`config.mk`:
```
export PLATFORM = asap7
export DESIGN_NAME = image_loader_flat
export DESIGN_NICKNAME = d
export VERILOG_FILES = /design/src/rtl/image_pkg.sv /design/src/rtl/image_loader_if.sv /design/src/rtl/pixel_packer.sv /design/src/rtl/image_loader.sv /design/src/flat_wrapper.sv
export SDC_FILE = /design/constraint.sdc
export NUM_CORES = 1
export LEC_CHECK = 0
export BUFFER_PORTS_ARGS = -buffer_cell BUFx2_ASAP7_75t_R
export CORE_MARGIN = 1.2
export CORE_UTILIZATION = 50
export CORNER = WC
export CTS_CLUSTER_DIAMETER = 20
export DETAILED_ROUTE_END_ITERATION = 10
export PLACE_DENSITY = 0.69
export SLEW_MARGIN = 20
export SYNTH_ARGS = -nofsm -noshare
export SYNTH_HDL_FRONTEND = slang
export SYNTH_SLANG_ARGS = --single-unit
```
`constraint.sdc`:
```
# times in ps, capacitances in fF
create_clock -name clock -period 580 [get_ports clock]
set_input_delay 116 -clock clock [delete_from_list [all_inputs] [get_ports clock]]
set_output_delay 116 -clock clock [all_outputs]
set_load 10 [all_outputs]
```
`src/rtl/image_pkg.sv`:
```
// image_pkg: shared widths and loader state encoding for the image loader
package image_pkg;
  localparam int MEM_DATA_W = 128;
  localparam int MEM_ADDR_W = 16;
  localparam int DEPTH_W = 17;
  localparam int PIX_PER_WORD = 16;
  typedef enum logic [1:0] {IDLE, LOAD, PULSE} loader_state_t;
endpackage

```
`src/rtl/image_loader_if.sv`:
```
// image_loader_if: pixel stream handshake plus input-memory write port
interface image_loader_if;
  import image_pkg::*;
  logic pix_valid;
  logic [7:0] pix_data;
  logic pix_ready;
  logic input_mem_WE;
  logic [MEM_ADDR_W-1:0] input_mem_waddr;
  logic [MEM_DATA_W-1:0] input_mem_wdata;
  modport master(output pix_valid, pix_data, input pix_ready, input_mem_WE, input_mem_waddr, input_mem_wdata);
  modport slave(input pix_valid, pix_data, output pix_ready, input_mem_WE, input_mem_waddr, input_mem_wdata);
endinterface

```
`src/rtl/pixel_packer.sv`:
```
// pixel_packer: shifts accepted bytes into lanes and emits a registered 128-bit word every 16 bytes
module pixel_packer
  import image_pkg::*;
(
  input  logic clock,
  input  logic reset,
  input  logic clear,
  input  logic accept,
  input  logic [7:0] data,
  output logic word_done,
  output logic we,
  output logic [MEM_DATA_W-1:0] wdata
);
  logic [3:0] byte_cnt;
  logic [MEM_DATA_W-9:0] lanes;
  assign word_done = accept && byte_cnt == 4'(PIX_PER_WORD - 1);
  // lanes shift right so the first byte lands in bits [7:0] once the 16th byte arrives
  always_ff @(posedge clock) begin
    if (reset) begin
      byte_cnt <= '0;
      lanes <= '0;
      we <= 1'b0;
      wdata <= '0;
    end else begin
      we <= word_done;
      if (clear) byte_cnt <= '0;
      else if (accept) byte_cnt <= byte_cnt + 4'd1;
      if (accept) lanes <= {data, lanes[MEM_DATA_W-9:8]};
      if (word_done) wdata <= {data, lanes};
    end
  end
endmodule

```
`src/rtl/image_loader.sv`:
```
// image_loader: packs a pixel stream into input memory and pulses the core when done; IMAGE_LOADER_CHECKSUM_EN adds a checksum output
module image_loader
  import image_pkg::*;
#(
  parameter int PIX_W = 8,
  parameter int ADDR_W = 16
) (
  input  logic clock,
  input  logic reset,
  input  logic start,
  input  logic [DEPTH_W-1:0] input_mem_depth,
  image_loader_if.slave bus,
  output logic new_image_pulse,
  output logic busy
`ifdef IMAGE_LOADER_CHECKSUM_EN
  ,
  output logic [15:0] checksum
`endif
);
  loader_state_t state, state_nxt;
  logic [DEPTH_W-1:0] depth, word_cnt;
  logic [ADDR_W-1:0] waddr;
  logic [PIX_W-1:0] pix;
  logic start_acc, accept, word_done;
  assign pix = bus.pix_data;
  assign start_acc = state == IDLE && start;
  assign accept = bus.pix_valid && bus.pix_ready;
  assign bus.input_mem_waddr = waddr;
  // a zero-word image passes through LOAD with nothing to accept, keeping the pulse two cycles after start
  always_comb begin
    state_nxt = state;
    bus.pix_ready = 1'b0;
    new_image_pulse = 1'b0;
    busy = state != IDLE;
    state_nxt = state == IDLE ? (start ? LOAD : IDLE) :
                state == LOAD ? (word_cnt == depth ? PULSE : LOAD) : IDLE;
    bus.pix_ready = state == LOAD && word_cnt != depth;
    new_image_pulse = state == PULSE;
  end
  // state, latched depth and word address; word_cnt reaches depth in the final write cycle
  always_ff @(posedge clock) begin
    if (reset) begin
      state <= IDLE;
      depth <= '0;
      word_cnt <= '0;
      waddr <= '0;
    end else begin
      state <= state_nxt;
      if (start_acc) begin
        depth <= input_mem_depth > DEPTH_W'(65536) ? DEPTH_W'(65536) : input_mem_depth;
        word_cnt <= '0;
      end else if (word_done) begin
        waddr <= word_cnt[ADDR_W-1:0];
        word_cnt <= word_cnt + DEPTH_W'(1);
      end
    end
  end
  pixel_packer u_packer (
    .clock(clock),
    .reset(reset),
    .clear(start_acc),
    .accept(accept),
    .data(pix),
    .word_done(word_done),
    .we(bus.input_mem_WE),
    .wdata(bus.input_mem_wdata)
  );
`ifdef IMAGE_LOADER_CHECKSUM_EN
  // running sum of accepted pixels, restarted by each accepted start
  always_ff @(posedge clock) begin
    if (reset || start_acc) checksum <= '0;
    else if (accept) checksum <= checksum + 16'(pix);
  end
`endif
endmodule

```
`src/flat_wrapper.sv`:
```
// flat-port wrapper written by rule: the top's interface ports become plain ports
module image_loader_flat import image_pkg::*;
#(
  parameter int PIX_W = 8,
  parameter int ADDR_W = 16
)
  (clock, reset, start, input_mem_depth, new_image_pulse, busy, bus_pix_valid, bus_pix_data, bus_pix_ready, bus_input_mem_WE, bus_input_mem_waddr, bus_input_mem_wdata);
  image_loader_if bus_i ();
  input  logic clock;
  input  logic reset;
  input  logic start;
  input  logic [DEPTH_W-1:0] input_mem_depth;
  output logic new_image_pulse;
  output logic busy;
  input wire logic [$bits(bus_i.pix_valid)-1:0] bus_pix_valid;
  input wire logic [$bits(bus_i.pix_data)-1:0] bus_pix_data;
  output wire logic [$bits(bus_i.pix_ready)-1:0] bus_pix_ready;
  output wire logic [$bits(bus_i.input_mem_WE)-1:0] bus_input_mem_WE;
  output wire logic [$bits(bus_i.input_mem_waddr)-1:0] bus_input_mem_waddr;
  output wire logic [$bits(bus_i.input_mem_wdata)-1:0] bus_input_mem_wdata;
  assign bus_i.pix_valid = bus_pix_valid;
  assign bus_i.pix_data = bus_pix_data;
  assign bus_pix_ready = bus_i.pix_ready;
  assign bus_input_mem_WE = bus_i.input_mem_WE;
  assign bus_input_mem_waddr = bus_i.input_mem_waddr;
  assign bus_input_mem_wdata = bus_i.input_mem_wdata;
  image_loader #(.PIX_W(PIX_W), .ADDR_W(ADDR_W)) u_core (.clock(clock), .reset(reset), .start(start), .input_mem_depth(input_mem_depth), .bus(bus_i), .new_image_pulse(new_image_pulse), .busy(busy));
endmodule
```
Yosys cells after proc, flatten, opt, wreduce, memory -nomap -nowiden. Cells that the tools add are included.

$add $sub $neg: 2. Order comparisons: 1. Equal/unequal tests: 5. Multiplexer cells: 5. Bitwise logic cells: 1. Reductions and logical operators: 8.

Operator list (count): $add 17x1->17 const B (1); $eq 17x17->1 (1); $gt 17x17->1 const B (1); $mux 17 (1); $ne 17x17->1 (1); $mux 2 (3); $add 4x1->4 const B (1); $eq 4x4->1 const B (1); $logic_and 1x1->1 (4); $eq 2x1->1 const B (1); $eq 2x2->1 const B (1); $logic_not 2->1 (1); $reduce_and 2->1 (1); $reduce_bool 2->1 (1); $reduce_or 2->1 (1); $mux 1 (1); $not 1->1 (1).

Flip-flop bits (word level): 305. Input bits: 29. Output and inout bits: 148. Logic and storage cells: 30.

Logic depth before layout (Yosys ltp). Gate-level depths: netlist of the first run.

Word-level depth: 5. Mapped depth: 10. Gate-level depth less buffers: 6.

Modules after synthesis. Synthesis of the first run repeated with hierarchy kept, for this count alone.

Cells, all modules: 1502. Area total of the unflattened synthesis: 203.872 µm².

By module, submodules not included: pixel_packer (times used 1, cells an instance 1200, area each 165.512 µm², seq. area each 73.775 µm²); image_loader (times used 1, cells an instance 302, area each 38.360 µm², seq. area each 15.163 µm²).

Worst setup path after synthesis of the first run. OpenSTA, ideal clock, no wires.

Path kind: reg2reg. From: register u_core.word_cnt[0]. To: register u_core.waddr[14], in the netlist u_core.bus.input_mem_waddr[14]. Setup time: 27.3 ps. Data arrival time: 510.2 ps. Data required time: 552.7 ps. Setup slack: 42.5 ps. Stages on the path, launching flop included: 10. Path buffers: 3. Clock period less this slack: 537.5 ps. Cells stage by stage: DFFHQNx1 XOR2x2 OR4x1 OR3x1 OA21x2 NAND2x1 BUFx3 BUFx2 OA211x2 BUFx3.

Longest elaborated chain between the ends: 5.

Ends and longest elaborated chain: start, declared (RTL line image_loader.sv:21) `logic [DEPTH_W-1:0] depth, word_cnt;`; start signal, assigned (RTL line image_loader.sv:54) `word_cnt <= word_cnt + DEPTH_W'(1);`; $ne 17x17->1 (RTL line image_loader.sv:37) `bus.pix_ready = state == LOAD && word_cnt != depth;`; $logic_and 1x1->1 (RTL line image_loader.sv:37); $logic_and 1x1->1 (RTL line image_loader.sv:27) `assign accept = bus.pix_valid && bus.pix_ready;`; $logic_and 1x1->1 (RTL line pixel_packer.sv:16) `assign word_done = accept && byte_cnt == 4'(PIX_PER_WORD - 1);`; $reduce_and 2->1 (no source line); end signal, assigned (RTL line image_loader.sv:53) `waddr <= word_cnt[ADDR_W-1:0];`; end, declared (RTL line image_loader.sv:22) `logic [ADDR_W-1:0] waddr;`.

Every way passes these cells. A chain may end at the register's enable or synchronous reset.

Final worst setup path of the first run.
From: register u_core.depth[8]. To: output port bus_pix_ready.

Longest elaborated chain between the ends: 2.

Ends and longest elaborated chain: start, declared (RTL line image_loader.sv:21); start signal, assigned (RTL line image_loader.sv:50) `depth <= input_mem_depth > DEPTH_W'(65536) ? DEPTH_W'(65536) : input_mem_depth;`; $ne 17x17->1 (RTL line image_loader.sv:37); $logic_and 1x1->1 (RTL line image_loader.sv:37); end, declared (RTL line flat_wrapper.sv:17) `output wire logic [$bits(bus_i.pix_ready)-1:0] bus_pix_ready;`.

Every way passes these cells.

==> results of run 1 <==
[synth_stat cells (all sizes together), types with 6 or more instances]
| cell | number | area (um^2) |
|---|---|---|
| BUF | 388 | 30.1 |
| DFFHQN | 305 | 88.9 |
| INV | 302 | 13.2 |
| OA211 | 273 | 31.8 |
| AO21 | 145 | 12.7 |
| NAND2 | 116 | 10.1 |
| XOR2 | 17 | 2.73 |
| AO22 | 16 | 2.10 |
| OR4 | 15 | 1.53 |
| NOR2 | 14 | 1.22 |
| OR2 | 12 | 1.05 |
| OAI21 | 10 | 1.17 |
| AND3 | 9 | 0.787 |
| OR3 | 9 | 0.787 |
| AND2 | 6 | 0.525 |
| AO221 | 6 | 0.875 |
| OA21 | 6 | 0.612 |
[cell families (layout without fill, tap and decap cells)]
group           count (synthesis)  count (layout)  synth area share
flops                         305             305             0.439
xor+xnor                       18              18            0.0142
simple gates                  193             193            0.0863
buf+inv                       690             636             0.214
compound gates                461             461             0.247
[cell type report]
cell class | instances | area [um^2]
Timing Repair Buffer | 269 | 22.7
Inverter | 302 | 13.3
Clock buffer | 65 | 9.08
Fill cell | 2049 | 193
Multi-Input combinational cell | 672 | 70.5
Sequential cell | 305 | 88.9
Tap cell | 148 | 4.32
[registers in the layout, summed over array words and instances, names as in the netlist]
register,flops
u_core.depth,17
u_core.u_packer.lanes,120
u_core.u_packer.we,1
u_core.word_cnt,17
u_core.state,2
u_core.bus.input_mem_waddr,16
u_core.u_packer.byte_cnt,4
u_core.u_packer.wdata,128
[worst paths after layout]
path,start,end,slack [ps],depth (start not counted)
max,u_core.depth[8]$_SDFFE_PP0P_,bus_pix_ready,-25,5
min,reset,u_core.bus.input_mem_waddr[0]$_SDFFE_PP0P_,11,2
max reg2reg,u_core.word_cnt[12]$_SDFFE_PP0P_,u_core.u_packer.wdata[110]$_SDFFE_PP0P_,8,10
min reg2reg,u_core.bus.input_mem_waddr[0]$_SDFFE_PP0P_,u_core.bus.input_mem_waddr[0]$_SDFFE_PP0P_,92,1
[where the power goes]
group / total [mW] / internal, mW / switching (mW) / leakage, nW
Sequential: 0.549 / 0.533 / 0.0157 / 779
Clock: 0.389 / 0.222 / 0.167 / 162
Combinational: 0.132 / 0.0608 / 0.0693 / 2080
Total: 1.07 / 0.815 / 0.252 / 3020
[metrics by stage]
step | setup WS, ps | hold WS, ps | utilization | std cells | power (mW)
floorplan | 42.5 | 77.5 | - | 1667 | 0.691
global placement | 30.5 | 84.5 | 0.487 | 1657 | 0.685
detailed placement | 25.1 | 85.3 | 0.487 | 1657 | 0.686
CTS | -34.6 | 0.212 | 0.513 | 1738 | 1.07
global route | -47.0 | 0.0855 | 0.520 | 1761 | 1.10
finish | -25.0 | 10.7 | 0.520 | 1761 | 1.07
[timing repair]
action                                 CTS  global route
hold buffers                             8             9
resized for setup                        8            21
gates cloned                             0             7
setup endpoints to repair                1           212
endpoints found under the hold margin    8             9
setup buffers                            8             7
pin swaps                                6             7
[routing by layer]
metal,up-vias,share of wire,routed length [um],GRT usage
M7,-,0,0,0
M6,0,0,0,0
M5,0,0.034,134,0.0209
M4,150,0.10,407,0.0348
M3,727,0.47,1830,0.170
M2,6922,0.39,1540,0.202
M1,5018,-,-,-
==> flow_results.org, run 1 <==
** Setup path
- Buffers plus inverters on the worst setup path :: 1
- Critical path fanouts, max :: 2
- Cell family with most CP delay :: simple AND/OR/NAND/NOR gates
- Worst-path cell chain :: XOR2x2, OR4x1, OR3x1, OA211x2, BUFx6f
- The worst setup path is launched from a register.
- Data required time at the worst endpoint :: 464 ps
- Critical-path top delay cell :: DFFHQNx1
- The critical path is of the reg -> out type.
- Type of destination of the critical path :: output pin
- Critical Path AT :: 489 ps
- In this design, the stage delay of the slowest critical-path cell is 89 ps.

** Placement
- In this run the cell area measured after placement is 195 um^2.
- Number of I/O port buffers :: 176
- Post-DP HPWL :: 2510 um
- The congestion estimate from routability-driven global placement came to 0.532.

** Clock network
- The tree is rooted in a BUFx4.
- After clock tree synthesis, the clock-pin slew on the worst setup and hold paths is 22 ps.
- TritonCTS created 38 clock buffers.
- Worst-skew pair later-pin latency :: 144 ps
- No sink is reached through more buffers than the 3 on the longest clock path.
- TritonCTS built the clock tree.
- CTS HTree Levels :: 2
- CTS saw 305 sinks.

** STA
- The smallest clock period supported by the final layout is computed as 605 ps.
- Setup repair after global routing could not meet its margin everywhere.
- Setup total negative slack on the finished layout was measured at -25.0 ps.
- Post-route worst setup slack :: -25.0 ps
- Clock skew after layout :: 11.3 ps
- The number of pins with negative max-slew slack in the final report was 0.
- At the pin with the least slew margin, the transition time is 188 ps.
- Based on the critical path, the design can be clocked at up to 1650 MHz.
- Number of setup violations in the final report :: 1
- The count of final hold-check violations was 0.
- Headroom to the max-slew limit came out at 0.411.
- Ratio of final minimum period to clock period :: 1.04

** GRT
- Largest net degree at the start of global routing :: 93
- The total overflow left after global routing is 0.
- Total Routing Usage GR :: 0.0875
- The via count of the first global-routing pass was 11,600.
- The first global-routing pass estimated 5870 um of wire.

** Route
- Count of unresolved DRC violations after routing :: 0
- Number of optimization iterations in the first detailed-route pass :: 4
- In the routed layout, each cell is associated on average with a via count of 7.28.
- The detail route stage leaves a number of antenna-violating nets equal to 0.
- Dividing the detail-routed wire length by the instance count gives 2.22 um.
- The final route contains 12,800 vias.
- DRT Wirelength :: 3910 um
- After the first detailed-routing iteration, the DRC count stood at 414.

** Finish
- Number of diodes :: 0
- Final net count :: 1,617
- Fraction of final layout cells with drive strength greater than 1 :: 0.404
- The library cell used most frequently in the layout, excluding fill and tap cells, is DFFHQNx1.
- The library cells used most frequently in the layout, excluding fill and tap cells, are DFFHQNx1 (305), INVx1 (301), OA211x2 (273), BUFx2 (244), AO21x1 (145).
- Area growth from synthesis to final layout :: 3.01%
- The finished cells cover 209 um^2.

** Run
- Across the run, the number of max-cap violations was 0.

** Status
- The checks that failed: setup timing.
- Status :: complete, but fails checks

** Synth
- Avg Synthesized Cell Area :: 0.122 um^2
- Sequential share of the synthesized area :: 0.439
- Most used DFF post-synth :: DFFHQNx1
- In this run, synthesis produced a sequential element count of 305.
- Post-synth cell types :: 29
- For this run, the number of Yosys warnings is 1.
- Post-synthesis cell count :: 1,667
- Summing every instance area after synthesis gives 203 um^2.
- Post-Synthesis Net Count :: 1,696
- After synthesis, the share of flip-flops with an asynchronous set or reset is 0.

** Pwr
- Worst IR Drop VDD :: 1770 uV
- Leak :: 3020 nW
- Power density normalized to cell area :: 5130 mW/mm^2

** Floorplanning
- Floorplan die area :: 508 um^2
- IO Count :: 177
- Starting Density :: 0.505
- Floorplan die height :: 22.5 um
- Row count :: 74
- Die Width :: 22.5 um
- Core box area :: 401 um^2

** Hold path
- The min-delay analysis places its worst path in the category in -> reg.
Power figures use the tool's default switching activity.
==> run 2: changes to the inputs <==
Settings changed: SYNTH_HIERARCHICAL set to 1, SYNTH_MINIMUM_KEEP_SIZE set to 0.
==> run 2 against run 1 <==
  * The flow still finishes with violations (setup timing)
  * Via count grew 3.5%
  * Count of clock-buffer cells in the layout shrank 1
  * Synthesized area grew 0.57%
  * Power shrank 1.4%
  * Sequential share of layout area shrank 2.6 points
  * Worst hold slack gained 3.2 ps
  * Wire length grew 8.8%
  * Clock skew shrank 1.2 ps
  * Final area grew 6.6%
  * Largest power group unchanged
  * Critical path depth grew 1
==> flow_results.org, run 2 <==
** Clock network
- The number of buffers inserted during clock tree synthesis was 37 (was 38).
- The level count of the clock H-tree came to 2 (unchanged).
- Cell at the root of the clock tree :: BUFx4 (unchanged)
- The TritonCTS clock tree is done (unchanged).
- The clock insertion delay at the later pin of the skew report is 143 ps (was 144 ps).
- CTS sink cnt :: 305 (unchanged)
- Maximum root-to-sink buffer count :: 3 (unchanged)
- Clock slew at reported path FFs :: 23 ps (was 22 ps)

** Synth
- Post-synth cell types :: 34 (was 29)
- Synthesized cell area :: 204 um^2 (was 203 um^2)
- The share of the synthesized area in the top cell type came to 0.436 (was 0.439).
- Sequential share of the synthesized area :: 0.436 (was 0.439)
- The count of mapped cells out of synthesis was 1,502 (was 1,667).
- Yosys top cell by area :: DFFHQNx1 (unchanged)
- Most used standard cells in the synthesized netlist :: DFFHQNx1 (305), BUFx2 (273), INVx1 (244) (was DFFHQNx1 (305), INVx1 (302), BUFx2 (300))
- Avg Synthesized Cell Area :: 0.136 um^2 (was 0.122 um^2)
- Async set-or-reset flop fraction in the synthesized netlist :: 0 (unchanged)
- Post-Synthesis Net Count :: 1,531 (was 1,696)
- The most instantiated library cell after synthesis was DFFHQNx1 (unchanged).
- Leading cell types by total area after synthesis: DFFHQNx1 (44%), AOI211x1 (10%), BUFx2 (9.8%) (was DFFHQNx1 (44%), OA211x2 (16%), BUFx2 (11%)).
- The count of synthesis-stage warnings from yosys is 34 (was 1).
- Most used DFF post-synth :: DFFHQNx1 (unchanged)
- Number of flip-flops and latches in the synthesized netlist :: 305 (unchanged)

** Route
- The M2 layer wirelength in the final routing is 1700 um (was 1540 um).
- Number of optimization iterations in the first detailed-route pass :: 4 (unchanged)
- The total number of vias was 13,300 (was 12,800).
- The detailed-routed wire length on M4 came to 326 um (was 407 um).
- Count of routing violations after the opening detailed-route iteration :: 364 (was 414)
- The mean number of vias per cell is 7.72 (was 7.28).
- The number of routed nets with antenna violations is 0 (unchanged).
- DRT Wirelength :: 4260 um (was 3910 um)
- M3 wirelength from detailed routing :: 2090 um (was 1830 um)
- The wire length per cell came to 2.48 um (was 2.22 um).
- Count of unresolved DRC violations after routing :: 0 (unchanged)
- Max Used Layer :: M5 (unchanged)

** Placement
- The half-perimeter wire length of the detailed placement result was 2630 um (was 2510 um).
- Number of I/O port buffers :: 176 (unchanged)
- Number of placed cells counting well taps :: 1,603 (was 1,657)
- The final estimated routing congestion in global placement was 0.562 (was 0.532).

** Pwr
- Worst IR Drop VDD :: 1640 uV (was 1770 uV)
- Power density normalized to cell area :: 4740 mW/mm^2 (was 5130 mW/mm^2)
- Internal power of the cells :: 0.804 mW (was 0.815 mW)
- Fraction of power consumed by the clock network :: 0.370 (was 0.364)
- Leak :: 3060 nW (was 3020 nW)
- Comb pwr share :: 0.112 (was 0.123)
- Net switching power :: 0.249 mW (was 0.252 mW)
- Total Power Consumption :: 1.06 mW (was 1.07 mW)
- Sw frac :: 0.236 (about the same)
- Sequential group share of total power :: 0.518 (was 0.513)

** Finish
- Final cell utilization of the core :: 0.553 (was 0.520)
- Area of all sequential standard cells :: 88.9 um^2 (unchanged)
- The fill cell total of the finished layout is 1,996 (was 2,049).
- Fraction of final layout cells with drive strength greater than 1 :: 0.353 (was 0.404)
- Largest registers in the final layout: u_core/u_packer/wdata x128, u_core/u_packer/lanes x120 (was u_core.u_packer.wdata x128, u_core.u_packer.lanes x120).
- The antenna diode count is 0 (unchanged).
- The final net count is 1,572 (was 1,617).
- The relative area change from synthesis to final layout is 9.16% (was 3.01%).
- The largest register by flop count is u_core/u_packer/wdata (was u_core.u_packer.wdata).
- The flip-flop count of the largest register, all copies and words added came to 128 (unchanged).
- Leading cell types in the layout, fill and taps excluded :: DFFHQNx1 (305), BUFx2 (258), INVx1 (239), OA211x2 (141), NAND2x1 (128) (was DFFHQNx1 (305), INVx1 (301), OA211x2 (273), BUFx2 (244), AO21x1 (145))
- The total area of multi-input combinational cells came to 81.8 um^2 (was 70.5 um^2).
- Most common cell after layout, fill and taps aside :: DFFHQNx1 (unchanged)
- Final std cells w/o fill :: 1,717 (was 1,761)

** Floorplanning
- The die span in x is 22.6 um (was 22.5 um).
- The number of standard-cell rows in the floorplan was 74 (unchanged).
- The core area came to 402 um^2 (was 401 um^2).
- The number of top-level pins came to 177 (unchanged).
- Floorplan die area :: 510 um^2 (was 508 um^2)
- The y dimension of the die is 22.6 um (was 22.5 um).
- Starting Density :: 0.507 (was 0.505)

** Status
- Failing checks :: setup timing (unchanged)
- Status: complete, but fails checks (unchanged).

** Setup path
- Number of cells on the worst reg-to-reg path :: 13 (was 10)
- The data arrival time at the worst-slack endpoint was 518 ps (was 489 ps).
- The type of element launching the critical path was a register (unchanged).
- The sort of element at the end of the critical path was an output pin (unchanged).
- The destination of the worst register-to-register timing path is u_core/word_cnt[16]$_SDFFE_PP0P_ (was u_core.u_packer.wdata[110]$_SDFFE_PP0P_).
- The setup slack on the worst flop-to-flop path was -52 ps (was 8 ps).
- The required time of the worst setup path was 464 ps (about the same).
- Critical path fanouts, max :: 2 (unchanged)
- Critical path start-end classification :: reg -> out (unchanged)
- Startpoint of the worst register-to-register path :: u_core/depth[16]$_SDFFE_PP0P_ (was u_core.word_cnt[12]$_SDFFE_PP0P_)

** STA
- The final-layout setup total negative slack came to -1157 ps (was -25.0 ps).
- Ratio of final minimum period to clock period :: 1.09 (was 1.04)
- Number of setup violations in the final report :: 103 (was 1)
- Final Hold Violating Endpoints :: 0 (unchanged)
- FMAX :: 1580 MHz (was 1650 MHz)
- RSZ-0062 raised after global routing :: true (unchanged)
- The transition at the pin with the smallest max-transition slack was 208 ps (was 188 ps).
- Relative slew slack :: 0.349 (was 0.411)
- Final critical delay including setup and external delays :: 634 ps (was 605 ps)
- Final worst hold slack :: 13.9 ps (was 10.7 ps)
- Post-route worst setup slack :: -54.3 ps (was -25.0 ps)
- Clock skew after layout :: 10.1 ps (was 11.3 ps)
- The number of pins with negative max-slew slack in the final report is 0 (unchanged).

** GRT
- Number of global-route vias before repair :: 11,900 (was 11,600)
- Largest net degree at the start of global routing :: 110 (was 93)
- The global-route total usage across every layer is 0.0925 (was 0.0875).
- The first-pass GRT wire length is 6250 um (was 5870 um).
- The total congestion overflow after global routing is 0 (unchanged).

** Hold path
- The number of instances on the worst hold path was 3 (was 2).
- Min-Delay Startpoint :: bus_pix_data[1] (was reset)
- Hold path endpoint :: u_core/u_packer/wdata[121]$_SDFFE_PP0P_ (was u_core.bus.input_mem_waddr[0]$_SDFFE_PP0P_)
- Min-Delay Path Class :: in -> reg (unchanged)

** Run
- The max-cap check violation count was 0 (unchanged).
==> run 2: cell count changes after synthesis, sizes merged, moves of 56 or more <==
cell / change
AO21: -131
AOI211: +119
BUF: -96
OA211: -132
AND5: +118
INV: -56
==> run 2: power groups by stage <==
stage               combinational (mW)  sequential (mW)  clock, mW
global placement                 0.105            0.563          0
detailed placement               0.106            0.563          0
floorplan                        0.114            0.561          0
global route                     0.123            0.548      0.412
CTS                              0.109            0.547      0.395
finish                           0.118            0.547      0.391
==> run 2: layout make-up <==
type	count	share of cell area
well taps	148	0.0194
clock buffers	64	0.0406
multi-input cells	661	0.368
clock inverters	1	0.000328
repair buffers	292	0.123
flip-flops and latches	305	0.400
inverters	246	0.0501
==> run 2: per-stage QoR <==
| step | setup slack (ps) | cell area (um^2) |
|---|---|---|
| finish | -54.3 | 223 |
| global route | -73.2 | 223 |
| CTS | -58.7 | 216 |
| detailed placement | -25.4 | 204 |
| global placement | -17.7 | 204 |
| floorplan | -106 | 204 |
==> run 2: repair_timing <==
action | CTS | global route
setup buffers | 7 | 14
gates cloned | 3 | 12
hold endpoints to repair | 0 | 13
pin swaps | 17 | 52
gates resized for setup | 44 | 41
hold buffers | 0 | 13
setup endpoints to repair | 211 | 211
==> run 2: critical path, stage by stage (launching register included) <==
cell,delay (ps)
DFFHQNx1,88
XOR2x2,49
OR4x1,58
OR3x1,53
BUFx3,33
OA211x2,55
BUFx6f,39
==> run 2: kinds of logic after synthesis <==
group           Yosys count  synth area share
simple gates            325             0.160
compound gates          314             0.219
xor+xnor                 20            0.0157
buf+inv                 538             0.168
flops                   305             0.436
==> run 2: layer usage <==
metal,GRT usage,up-vias
M7,0,-
M6,0,0
M5,0.0254,0
M4,0.0252,157
M3,0.183,719
M2,0.217,7236
M1,-,5148
==> run 2: worst max-delay path by stage <==
stage                                     start                                         end  slack, ps  cells past startpoint
3_5_place_dp   u_core/word_cnt[13]$_SDFFE_PP0P_  u_core/bus.input_mem_waddr[5]$_SDFFE_PP0P_        -25                     12
5_1_grt           u_core/depth[16]$_SDFFE_PP0P_                               bus_pix_ready        -73                      6
3_3_place_gp   u_core/word_cnt[14]$_SDFFE_PP0P_    u_core/u_packer/byte_cnt[3]$_SDFFE_PP0P_        -18                      9
2_1_floorplan  u_core/word_cnt[12]$_SDFFE_PP0P_            u_core/word_cnt[11]$_SDFFE_PP0P_       -106                     15
6_report           u_core/depth[9]$_SDFFE_PP0P_                               bus_pix_ready        -54                      6
4_1_cts         u_core/word_cnt[6]$_SDFFE_PP0P_                               bus_pix_ready        -59                      6
==> run 3: changes to the inputs <==
Settings changed: ABC_AREA set to 1.
==> run 3 against run 2 <==
  * The flow still finishes with violations (setup timing)
  * Sequential cell count unchanged
  * Global-route usage about the same
  * Power about the same
  * Die area up 1.9%
  * Utilization up 2.2 points
  * Critical endpoint is now u_core/word_cnt[11]$_SDFFE_PP0P_
  * Synthesized area up 2.2%
  * Worst setup slack better by 37 ps
==> flow_results.org, run 3 <==
** Clock network
- The clock net sink count is 305 (unchanged).
- Cell at the root of the clock tree :: BUFx4 (unchanged)
- The TritonCTS clock tree is done (unchanged).
- The buffer levels on the longest clock path was 3 (unchanged).
- CTS HTree Levels :: 2 (unchanged)
- CTS buffer count :: 39 (was 37)
- Clock slew at reported path FFs :: 23 ps (about the same)
- Worst-skew pair later-pin latency :: 142 ps (was 143 ps)

** Run
- Max-capacitance violation count :: 0 (unchanged)

** Synth
- The cell accounting for the most synthesized area is DFFHQNx1 (unchanged).
- Area share of the leading cell type in the synthesized netlist :: 0.427 (was 0.436)
- Most used standard cells in the synthesized netlist: INVx1 (310), DFFHQNx1 (305), OA21x2 (241) (was DFFHQNx1 (305), BUFx2 (273), INVx1 (244)).
- The number of distinct library cells after synthesis came to 31 (was 34).
- The async set or reset register ratio after synthesis was 0 (unchanged).
- The count of mapped cells out of synthesis is 1,566 (was 1,502).
- Most used DFF post-synth :: DFFHQNx1 (unchanged)
- Leading cell types by total area after synthesis: DFFHQNx1 (43%), OA21x2 (12%), NAND3x1 (10%) (was DFFHQNx1 (44%), AOI211x1 (10%), BUFx2 (9.8%)).
- The most instantiated library cell after synthesis was INVx1 (was DFFHQNx1).
- Sequential share of the synthesized area :: 0.427 (was 0.436)
- The post-synthesis instance area is 208 um^2 (was 204 um^2).
- The average instance area after synthesis was 0.133 um^2 (was 0.136 um^2).
- The number of nets produced by synthesis was 1,595 (was 1,531).
- The count of synthesis-stage warnings from yosys was 34 (unchanged).
- The post-synthesis sequential element count came to 305 (unchanged).

** STA
- Relative slew slack :: 0.274 (was 0.349)
- The number of endpoints failing setup at the final stage is 7 (was 103).
- Final critical delay including setup and external delays :: 598 ps (was 634 ps)
- The largest clock skew in the final design is 11.3 ps (was 10.1 ps).
- The final worst-path setup slack came to -17.5 ps (was -54.3 ps).
- FMAX :: 1670 MHz (was 1580 MHz)
- Fin. max-slew vios :: 0 (unchanged)
- RSZ-0062 raised after global routing :: true (unchanged)
- The count of final hold-check violations was 0 (unchanged).
- Final worst hold slack :: 17.1 ps (was 13.9 ps)
- The share of the clock period used by the worst path after layout is 1.03 (was 1.09).
- Pin slew with the least headroom to its limit :: 232 ps (was 208 ps)

** Route
- The DRC marker count from the first detailed-route iteration came to 280 (was 364).
- Routed WL per cell :: 2.15 um (was 2.48 um)
- The amount of wire on M3 after detailed routing came to 1970 um (was 2090 um).
- Number of optimization iterations in the first detailed-route pass :: 4 (unchanged)
- DRT Wirelength :: 4130 um (was 4260 um)
- The detailed-routed wire length on M4 is 289 um (was 326 um).
- Vias per cell :: 6.96 (was 7.72)
- Antenna Violating Nets Remaining :: 0 (unchanged)
- The total number of vias came to 13,400 (was 13,300).
- Count of unresolved DRC violations after routing :: 0 (unchanged)
- The M2 layer wirelength in the final routing was 1740 um (was 1700 um).

** Placement
- The instance area at placement was 221 um^2 (was 204 um^2).
- Post-DP HPWL :: 2720 um (was 2630 um)
- Number of placed cells counting well taps :: 1,823 (was 1,603)
- The final estimated routing congestion in global placement is 0.543 (was 0.562).
- Number of I/O port buffers :: 176 (unchanged)

** Hold path
- The class of the most critical hold timing path was in -> reg (unchanged).
- The worst min-delay path startpoint is bus_pix_data[1] (unchanged).
- The worst hold path endpoint is u_core/u_packer/lanes[113]$_SDFFE_PP0P_ (was u_core/u_packer/wdata[121]$_SDFFE_PP0P_).
- Hold-critical path depth :: 2 (was 3)

** Setup path
- Register-to-Register Setup Slack :: -18 ps (was -52 ps)
- The data arrival time at the worst-slack endpoint came to 718 ps (was 518 ps).
- Critical path start-end classification :: reg -> reg (was reg -> out)
- The launching point of the worst reg2reg path is u_core/word_cnt[15]$_SDFFE_PP0P_ (was u_core/depth[16]$_SDFFE_PP0P_).
- The sort of element at the end of the critical path was a register (was output pin).
- Worst Setup Start Kind :: register (unchanged)
- The maximum fanout encountered on the critical timing path was 7 (was 2).
- Number of cells on the worst reg-to-reg path :: 16 (was 13)
- Data required time at the worst endpoint :: 700 ps (was 464 ps)
- Destination of the worst register-to-register timing path :: u_core/word_cnt[11]$_SDFFE_PP0P_ (was u_core/word_cnt[16]$_SDFFE_PP0P_)

** GRT
- First-pass GRT wire length :: 6450 um (was 6250 um)
- The global-route total usage across every layer is 0.0928 (was 0.0925).
- The via count of the first global-routing pass was 12,100 (was 11,900).
- Grt total ovfl :: 0 (unchanged)
- The largest net degree at the start of global routing was 83 (was 110).

** Finish
- The share of cells above drive strength 1 was 0.369 (was 0.353).
- The antenna diode count came to 0 (unchanged).
- The relative area change from synthesis to final layout came to 13.7% (was 9.16%).
- Most common cell after layout, fill and taps aside :: DFFHQNx1 (unchanged)
- Area of all placed cells without fillers :: 237 um^2 (was 223 um^2)
- Largest registers in the final layout :: u_core/u_packer/wdata x128, u_core/u_packer/lanes x120 (unchanged)
- The number of standard cells in the final layout excluding fillers came to 1,921 (was 1,717).
- The final net count was 1,774 (was 1,572).
- Number of flip-flops in the largest register :: 128 (unchanged)
- Register name with the most flops :: u_core/u_packer/wdata (unchanged)
- Leading cell types in the layout, fill and taps excluded: DFFHQNx1 (305), INVx1 (303), BUFx2 (247), OA21x2 (241), OAI21x1 (142) (was DFFHQNx1 (305), BUFx2 (258), INVx1 (239), OA211x2 (141), NAND2x1 (128)).

** Status
- Failing checks :: setup timing (unchanged)
- Status: complete, but fails checks (unchanged).

** Pwr
- The worst ir drop on vdd is 1510 uV (was 1640 uV).
- Power density normalized to cell area :: 4450 mW/mm^2 (was 4740 mW/mm^2)
- The static leakage was 3190 nW (was 3060 nW).

** Floorplanning
- Starting Density :: 0.505 (was 0.507)
- Floorplan die height :: 22.8 um (was 22.6 um)
- Row count :: 75 (was 74)
- The die span in x is 22.8 um (was 22.6 um).
- The number of top-level pins was 177 (unchanged).
- The core area is 412 um^2 (was 402 um^2).
- The overall die area was 520 um^2 (was 510 um^2).
[run 3: cell type report]
class	count	area [um^2]
repair buffers	281	25.0
multi-input cells	806	95.1
well taps	150	4.37
flip-flops and latches	305	88.9
inverters	312	13.9
fillers	2134	175
clock buffers	65	9.27
clock inverters	2	0.394
[run 3: worst max path at each step]
| stage | from | endpoint | cells past startpoint |
|---|---|---|---|
| after floorplan | u_core/word_cnt[1]$_SDFFE_PP0P_ | u_core/word_cnt[11]$_SDFFE_PP0P_ | 17 |
| after global placement | u_core/depth[5]$_SDFFE_PP0P_ | u_core/u_packer/wdata[107]$_SDFFE_PP0P_ | 12 |
| after detailed placement | u_core/depth[5]$_SDFFE_PP0P_ | u_core/u_packer/wdata[63]$_SDFFE_PP0P_ | 12 |
| after CTS | u_core/depth[5]$_SDFFE_PP0P_ | bus_pix_ready | 8 |
| after global routing | u_core/word_cnt[15]$_SDFFE_PP0P_ | u_core/word_cnt[11]$_SDFFE_PP0P_ | 16 |
| final | u_core/word_cnt[15]$_SDFFE_PP0P_ | u_core/word_cnt[11]$_SDFFE_PP0P_ | 16 |
[run 3: logic make-up after synthesis]
logic type / count (synthesis) / synth area share
AOI/OAI and AO/OA: 548 / 0.291
buffers and inverters: 455 / 0.118
DFF: 305 / 0.427
and+or+nand+nor: 244 / 0.154
xor gates and xnor gates: 14 / 0.0108
[run 3: what timing repair did]
item	in CTS	in global routing
hold endpoints to repair	6	7
pin swaps	0	12
setup endpoints to repair	138	244
hold buffers	6	7
cloned	0	6
setup buffers	2	6
gates resized for setup	13	48
[run 3: where the power goes]
part	leakage [nW]	internal, mW	switching [mW]
logic	2240	0.0510	0.0692
clock network	170	0.229	0.175
registers	778	0.523	0.00547
[run 3: per-stage QoR]
| stage | setup slack, ps | total power, mW | setup TNS (ps) | utilization |
|---|---|---|---|---|
| after floorplan | -121 | 0.645 | -2384 | - |
| after global placement | -20.3 | 0.660 | -1640 | 0.537 |
| after detailed placement | -25.8 | 0.660 | -2124 | 0.537 |
| after CTS | -22.4 | 1.05 | -130 | 0.563 |
| after global routing | -45.0 | 1.09 | -405 | 0.575 |
| final | -17.5 | 1.06 | -89.2 | 0.575 |
[run 3: worst max-delay path: stages (launching register included)]
cell and delay (ps):
DFFHQNx1 89, XNOR2x2 50, AND3x1 42, NAND3x1 24
OAI21x1 34, NOR2x2 33, INVx6 17, NOR3x2 22
NAND2x2 25, INVx2 21, INVx3 18, NOR3x2 23
NAND3x2 38, NOR2x2 42, NAND2x2 33, OR2x2 36
AND2x2 29
[run 3: per-layer routing]
metal,global-route usage,up-vias,share of wire
M1,-,5369,-
M7,0,-,0
M6,0,0,0
M2,0.223,7253,0.42
M5,0.0251,0,0.032
M3,0.179,586,0.48
M4,0.0262,156,0.070
